$ cat src/rtl/mips_boot_pkg.sv
// Shared types and constants for the MIPS boot loader.
package mips_boot_pkg;

  typedef enum logic [2:0] {
    IDLE,
    LEN_HI,
    LEN_LO,
    DATA,
    WRITE,
    CHECK,
    RUN,
    ERROR
  } boot_state_t;

  localparam logic [7:0] SYNC_BYTE = 8'hA5;

endpackage

$ cat src/rtl/mips_boot_loader_word_assembler.sv
// Packs four big-endian bytes into a 32-bit word; word_full marks a complete word.
module boot_word_assembler (
  input  logic        clk,
  input  logic        reset,
  input  logic        i_clr,
  input  logic        i_shift,
  input  logic [7:0]  i_byte,
  output logic [31:0] o_word,
  output logic [1:0]  o_idx,
  output logic        o_word_full
);

  logic [31:0] r_word;
  logic [1:0]  r_idx;
  logic        r_full;

  // Index wraps 3 -> 0 on its own, so a new word always starts at byte 0.
  always_ff @(posedge clk or posedge reset) begin
    if (reset) begin
      r_word <= 32'h0;
      r_idx  <= 2'd0;
      r_full <= 1'b0;
    end else if (i_clr) begin
      r_word <= 32'h0;
      r_idx  <= 2'd0;
      r_full <= 1'b0;
    end else if (i_shift) begin
      r_word <= {r_word[23:0], i_byte};
      r_idx  <= r_idx + 2'd1;
      r_full <= (r_idx == 2'd3);
    end
  end

  assign o_word      = r_word;
  assign o_idx       = r_idx;
  assign o_word_full = r_full;

endmodule

$ cat src/rtl/mips_boot_loader.sv
// Holds the MIPS core in reset, loads a checksummed byte-stream image into memory,
// then releases the core and passes its bus straight through to memory.
module mips_boot_loader
  import mips_boot_pkg::*;
#(
  parameter int          MEM_WORDS = 64,
  parameter logic [31:0] BASE_ADDR = 32'h0
) (
  input  logic        clk,
  input  logic        reset,
  input  logic        rx_valid,
  input  logic [7:0]  rx_data,
  output logic        rx_ready,
  output logic        cpu_reset,
  input  logic [31:0] cpu_adr,
  input  logic [31:0] cpu_writedata,
  input  logic        cpu_memwrite,
  output logic [31:0] cpu_readdata,
  output logic [31:0] mem_adr,
  output logic [31:0] mem_writedata,
  output logic        mem_memwrite,
  input  logic [31:0] mem_readdata,
  output logic        loading,
  output logic        done,
  output logic        err,
  output logic [15:0] words_loaded
);

  localparam logic [31:0] MAX_WORDS = 32'(MEM_WORDS) - (BASE_ADDR >> 2);

  boot_state_t r_state;
  logic [15:0] r_len;
  logic [15:0] r_words;
  logic [7:0]  r_csum;
  logic [31:0] r_addr;
  logic        r_cpu_reset;
  logic        r_done;
  logic        r_err;

  logic        w_accept;
  logic        w_sync;
  logic        w_shift;
  logic [15:0] w_len;
  logic [15:0] w_words_nxt;
  logic [31:0] w_word;
  logic [1:0]  w_idx;
  logic        w_word_full;

  assign rx_ready    = (r_state != WRITE);
  assign w_accept    = rx_valid & rx_ready;
  assign w_sync      = w_accept && (rx_data == SYNC_BYTE) &&
                       ((r_state == IDLE) || (r_state == ERROR));
  assign w_shift     = w_accept && (r_state == DATA);
  assign w_len       = {r_len[15:8], rx_data};
  assign w_words_nxt = r_words + 16'd1;

  boot_word_assembler u_asm (
    .clk         (clk),
    .reset       (reset),
    .i_clr       (w_sync),
    .i_shift     (w_shift),
    .i_byte      (rx_data),
    .o_word      (w_word),
    .o_idx       (w_idx),
    .o_word_full (w_word_full)
  );

  always_ff @(posedge clk or posedge reset) begin
    if (reset) begin
      r_state     <= IDLE;
      r_len       <= 16'h0;
      r_words     <= 16'h0;
      r_csum      <= 8'h0;
      r_addr      <= BASE_ADDR;
      r_cpu_reset <= 1'b1;
      r_done      <= 1'b0;
      r_err       <= 1'b0;
    end else begin
      case (r_state)
        IDLE, ERROR: begin
          // A sync byte in ERROR restarts the whole load from BASE_ADDR.
          if (w_sync) begin
            r_state <= LEN_HI;
            r_err   <= 1'b0;
            r_words <= 16'h0;
            r_csum  <= 8'h0;
            r_addr  <= BASE_ADDR;
          end
        end
        LEN_HI: begin
          if (w_accept) begin
            r_len[15:8] <= rx_data;
            r_state     <= LEN_LO;
          end
        end
        LEN_LO: begin
          if (w_accept) begin
            r_len[7:0] <= rx_data;
            if (w_len == 16'h0) begin
              r_state <= CHECK;
            end else if ({16'h0, w_len} > MAX_WORDS) begin
              r_state <= ERROR;
              r_err   <= 1'b1;
            end else begin
              r_state <= DATA;
            end
          end
        end
        DATA: begin
          if (w_accept) begin
            r_csum <= r_csum + rx_data;
            if (w_idx == 2'd3) r_state <= WRITE;
          end
        end
        WRITE: begin
          r_addr  <= r_addr + 32'd4;
          r_words <= w_words_nxt;
          r_state <= (w_words_nxt == r_len) ? CHECK : DATA;
        end
        CHECK: begin
          if (w_accept) begin
            if (rx_data == r_csum) begin
              r_state     <= RUN;
              r_cpu_reset <= 1'b0;
              r_done      <= 1'b1;
            end else begin
              r_state <= ERROR;
              r_err   <= 1'b1;
            end
          end
        end
        RUN: r_state <= RUN;
        default: r_state <= IDLE;
      endcase
    end
  end

  always_comb begin
    mem_adr       = r_addr;
    mem_writedata = w_word;
    mem_memwrite  = (r_state == WRITE) && w_word_full;
    if (r_state == RUN) begin
      mem_adr       = cpu_adr;
      mem_writedata = cpu_writedata;
      mem_memwrite  = cpu_memwrite;
    end
  end

  assign cpu_readdata = mem_readdata;
  assign loading      = (r_state == LEN_HI) || (r_state == LEN_LO) ||
                        (r_state == DATA)   || (r_state == WRITE)  ||
                        (r_state == CHECK);
  assign cpu_reset    = r_cpu_reset;
  assign done         = r_done;
  assign err          = r_err;
  assign words_loaded = r_words;

endmodule

$ cat config.mk
export PLATFORM = asap7
export DESIGN_NAME = mips_boot_loader
export DESIGN_NICKNAME = d
export VERILOG_FILES = /design/src/rtl/mips_boot_pkg.sv /design/src/rtl/mips_boot_loader_word_assembler.sv /design/src/rtl/mips_boot_loader.sv
export SDC_FILE = /design/constraint.sdc
export NUM_CORES = 1
export LEC_CHECK = 0
export BUFFER_PORTS_ARGS = -buffer_cell BUFx2_ASAP7_75t_R
export CORE_ASPECT_RATIO = 1.2
export CORE_MARGIN = 1.2
export CORE_UTILIZATION = 43
export CORNER = TC
export CTS_BUF_LIST = BUFx8_ASAP7_75t_R BUFx16f_ASAP7_75t_R
export DETAILED_ROUTE_END_ITERATION = 7
export PLACE_DENSITY = 0.68
export SYNTH_ARGS = -nofsm -noshare
export SYNTH_HDL_FRONTEND = slang
export SYNTH_SLANG_ARGS = --single-unit
export TNS_END_PERCENT = 5
$ cat constraint.sdc
# times in ps, capacitances in fF
create_clock -name clk -period 590 [get_ports clk]
set_input_delay 88.5 -clock clk [delete_from_list [all_inputs] [get_ports clk]]
set_output_delay 88.5 -clock clk [all_outputs]
set_load 2 [all_outputs]
# ---- Yosys cells after proc, flatten, opt, wreduce, memory -nomap -nowiden
# Cells that the tools add are included.
# W data, S select, Z words.
dict set report word_totals {
  regBits 113
  latch_bits 0
  ram_bits 0
  rom_bits 0
  n_memories 0
}
dict set report op_classes {
  addsub 4
  n_mul 0
  div 0
  magnitude_cmp 1
  eq_ne 21
  shift 0
  n_mux 34
  bitwise 1
  n_reduce_logical 23
}
# cell n
set ops {}
lappend ops {{$mux W32} 5}
lappend ops {{$pmux W32 S2} 1}
lappend ops {{$add A32 B3 Y32 const B} 1}
lappend ops {{$pmux W16 S2} 1}
lappend ops {{$mux W3} 9}
lappend ops {{$pmux W3 S7} 1}
lappend ops {{$add A16 B1 Y16 const B} 1}
lappend ops {{$eq A16 B16 Y1} 1}
lappend ops {{$gt A16 B7 Y1 const B} 1}
lappend ops {{$logic_not A16 Y1} 1}
lappend ops {{$mux W16} 1}
lappend ops {{$mux W8} 2}
lappend ops {{$pmux W8 S2} 1}
lappend ops {{$ne A2 B2 Y1 const B} 7}
lappend ops {{$eq A3 B3 Y1 const B} 4}
lappend ops {{$mux W1} 10}
lappend ops {{$add A8 B8 Y8} 1}
lappend ops {{$eq A8 B8 Y1} 1}
lappend ops {{$eq A8 B8 Y1 const B} 1}
lappend ops {{$reduce_and A7 Y1} 1}
lappend ops {{$eq A3 B2 Y1 const B} 2}
lappend ops {{$reduce_and A2 Y1} 3}
lappend ops {{$reduce_and A3 Y1} 2}
lappend ops {{$reduce_and A6 Y1} 1}
lappend ops {{14 further kinds} 25}

# ---- Logic depth before layout (Yosys ltp)
dict set report depth {
  word_depth 6
  ltp_mapped 12
  mapped_depth_nobuf 12
}

# ---- Modules after synthesis
# From an unflattened synthesis, not the netlist that was laid out.
dict set report unflattened {
  cells_unflattened 882
  hier_area_um2 110.269
}
# module instances cells_each area_per_inst_um2 seq_area_each_um2
set by_module_without_submodules {}
lappend by_module_without_submodules {mips_boot_loader 1 727 86.445 28.810}
lappend by_module_without_submodules {boot_word_assembler 1 155 23.824 13.268}

# ---- Worst setup path before layout
# OpenSTA, ideal clock, no wires.
dict set report synth_path {
  path_kind {input-to-reg}
  start {input port rx_data[0]}
  end {register r_csum[7]}
  setup_time_ps 18.9
  t_arrival_ps 406.7
  slack_ps 164.4
  cell_stages 12
  cell_sequence {BUFx2 NAND2x1 FAx1 FAx1 MAJx2 OA21x2 AOI21x1 FAx1 FAx1 XNOR2x2 OAI21x1 OA21x2}
}
dict set report synth_via {
  elab_chain_cells 5
  word_cells_on_any_way 8
}
# element line_no
set synth_lines {}
lappend synth_lines {{start: declaration} mips_boot_loader.sv:12} ;# input logic [7:0] rx_data,
lappend synth_lines {{parallel branches: the longest is 5 deep, another holds $add A8 B8 Y8} --}
lappend synth_lines {{end signal: assignment} mips_boot_loader.sv:111} ;# r_csum <= r_csum + rx_data;
lappend synth_lines {{end: declaration} mips_boot_loader.sv:34} ;# logic [7:0] r_csum;
# Parallel ways; which one is timed is not known. The select of a mux whose other input is x is not followed.
# A chain may end at the register's enable or synchronous reset.

# ---- Worst setup path in the final report
dict set report layout_path {
  start {register r_state[2]}
  end {output port rx_ready}
}
dict set report layout_via {
  elab_chain_cells 1
}
# element line_no
set layout_lines {}
lappend layout_lines {{start: declaration} mips_boot_loader.sv:31} ;# boot_state_t r_state;
lappend layout_lines {{start signal: assignment} mips_boot_loader.sv:118} ;# r_state <= (w_words_nxt == r_len) ? CHECK : DATA;
lappend layout_lines {{$ne A3 B3 Y1} mips_boot_loader.sv:49} ;# assign rx_ready = (r_state != WRITE);
lappend layout_lines {{end: declaration} mips_boot_loader.sv:13} ;# output logic rx_ready,
# No other way between the ends.

==> flow_metrics.tcl <==
set metrics [dict create \
    vdd_drop_max_mv 2.46 \
    synth_ff_type "DFFASRHQNx1" \
    tightestPinTransition_ps 239 \
    grt_first_pass_wirelength_microns 3780 \
    layout_min_cycle_time_ps 502 \
    worstPathCellList "INVx1, AND2x4, INVx1, BUFx3, BUFx2" \
    iteration_0_drc_markers 226 \
    grt_setup_unrepaired "no" \
    dp_hpwl_microns 1790 \
    global_route.usage.total_pct 8.56 \
    globalRoute.totalOverflow 0 \
    area_growth_pct 14.7 \
    vias_per_cell 7.08 \
    critPathMaxStageDelay_ps 107 \
    antenna_cells_inserted 0 \
    final_core_utilization_pct 50.2 \
    ctsResizeCount 0 \
    slew_viol_final 0 \
    worst_skew_pair.late_latency_ps 57 \
    route.antenna.remaining_nets 0 \
    netlist_area_sq_um 110 \
    place.port_buffers 161 \
    synth_seq_cells 111 \
    critPathRequiredTime_ps 501 \
    yosysTopAreaCell "DFFASRHQNx1" \
    cts.path.max_buffers 2 \
    final.period_utilization_pct 85.1 \
    gp_routability_congestion 0.557 \
    drive_gt1_share_pct 28.3 \
    max_slew_headroom_pct 25.4 \
    routed-wl-m4_microns 216 \
    route.layer.m2.wl_microns 915 \
    route.final.wire_length_microns 2440 \
    worstPathMaxFanout 28 \
    cts_tree "done" \
    p_leak_nw 92.2 \
    finalClockSkew_ps 3.61 \
    starting_utilization_of_the_core_area_pct 43.7 \
    post-route-drc-count 0 \
    final_hold_viol_count 0 \
    status "completed" \
    setup.worst_path.end_class "output port" \
    die_outline_width_microns 17.0 \
    dr_total_vias 8384 \
    post_synth_inst_count 856 \
    post-cts-setup-buffer-count 0 \
    synth.lib_cells_used.distinct 40 \
    clock_tree.htree_level_count 3 \
    cpLargestDelayFamily "buffers and inverters" \
    critical_path_buf_inv_count 4 \
    finalSetupViolations 0 \
    wl_per_cell_microns 2.06 \
    critical_path_arrival_ps 414 \
    startpoint_type "flop" \
    yosysSeqAreaShare_pct 38.3 \
    post-synth-top-area-fraction_pct 38.3 \
    cts_buffers 9 \
    fin_nets 1164 \
    syn_area_per_cell_sq_um 0.128 \
    p_per_area_nw_per_um2 8640 \
    min-delay-path-class "flop to flop" \
    path_clk_slew_ps 20 \
    achievable-frequency_ghz 1.99 \
    grt_pass1_vias 7572 \
    netlist_top_cells_count "AO21x1, DFFASRHQNx1, BUFx2, INVx1, NOR2x1" \
    drt_pre_antenna_iters 4 \
    num_io_pins 226 \
    cts-hold-fix-buffers 0 \
    critPathSlowestCell "DFFASRHQNx1" \
    fill_cells 1377 \
    fp.dieArea_sq_um 338 \
    cts_sinks 111 \
    m3RoutedLength_microns 1180 \
    yosysWarningCount 1 \
    die_y_microns 19.9 \
    clockRootBuffer "BUFx8" \
    totalNegativeSetupSlack_ps 0 \
    worst-setup-path-type "flop to output port" \
    critical_path.most_common_cell "INVx1" \
    most_frequent_cell_after_synthesis "AO21x1" \
    core_sq_um 251 \
    synth-async-reset-ratio_pct 100 \
    total_number_of_placement_rows 64 \
    largest_net_degree_at_the_start_of_global_routing 70 \
    top_cells_by_area_in_the_synthesized_netlist "DFFASRHQNx1, AO21x1, NOR2x1" \
    maxCapViolations 0 \
]
## routing by layer
metal  up-vias  global-route usage (%)  part of all wire [%]
M1        3161                       -                     -
M2        4589                    19.7                    37
M3         474                    17.4                    48
M4         148                    1.63                   8.8
M5          12                    2.91                   5.1
M6           0                   0.114                 0.041
M7           -                       0                     0
## metrics by stage
step	power (mW)	hold slack [ps]	instances	area, sq um	setup slack [ps]
after floorplan	0.855	53.8	966	115	78.6
after global placement	0.954	56.3	1169	124	113
after detailed placement	0.957	56.7	1169	124	103
after CTS	1.10	56.6	1185	126	89.9
after global routing	1.13	58.4	1185	126	69.9
final	1.09	56.4	1185	126	87.7
## final cells by class
cell class	instances	area, sq um	share of cell area, %
multi-input cells	569	57.0	45.2
flip-flops and latches	111	42.1	33.4
repair buffers	169	12.6	9.97
tie cells	111	4.86	3.85
well taps	128	3.73	2.96
inverters	81	3.57	2.84
clock buffers	10	1.75	1.39
clock inverters	6	0.452	0.359
## logic make-up (layout without fill, tap and decap cells)
family / count (synthesis) / count (layout) / share of synthesized area, %
AO/OA/AOI/OAI: 258 / 258 / 24.2
other: 1 / 111 / 0.0398
flip-flops: 111 / 111 / 38.3
AND/OR/NAND/NOR: 281 / 281 / 23.2
XOR/XNOR: 25 / 25 / 3.65
adder cells (fa/ha/maj): 5 / 5 / 0.863
buffers and inverters: 175 / 266 / 9.75
## registers in the layout, indices dropped and copies added, names as in the netlist, 2 cells and up
name / flops
r_addr: 30
r_csum: 8
r_len: 16
r_state: 3
u_asm.o_idx: 2
u_asm.o_word: 32
words_loaded: 16
## placed cells by master (no fill, tap or decap), types with 11 or more instances in the layout
cell / n
AND2x2: 15
AND3x1: 51
AO21x1: 123
BUFx2: 161
DFFASRHQNx1: 111
INVx1: 82
NAND2x1: 30
NOR2x1: 77
OA211x2: 11
OA21x2: 42
OAI21x1: 53
OR2x2: 11
OR3x1: 58
OR4x1: 19
TIEHIx1: 111
XNOR2x2: 11
XOR2x2: 14
## final timing paths
kind / startpoint / end / slack (ps) / cells after the start
worst max-delay path: r_state[2] / rx_ready / 88 / 5
worst min-delay path: done / done / 56 / 1
worst max register to register: r_state[2] / r_csum[1] / 100 / 6
worst min register to register: done / done / 56 / 1
max in group asynchronous: reset / words_loaded[10] / 394 / 3
min in group asynchronous: reset / u_asm.o_word[25] / 70 / 2
## power by group
part | internal (mW) | total, mW | switching, mW
Combinational | 0.283 | 0.562 | 0.280
Sequential | 0.285 | 0.386 | 0.101
Clock | 0.0620 | 0.139 | 0.0774
Total | 0.630 | 1.09 | 0.458
No activity file was read; power rests on OpenSTA's default activity.
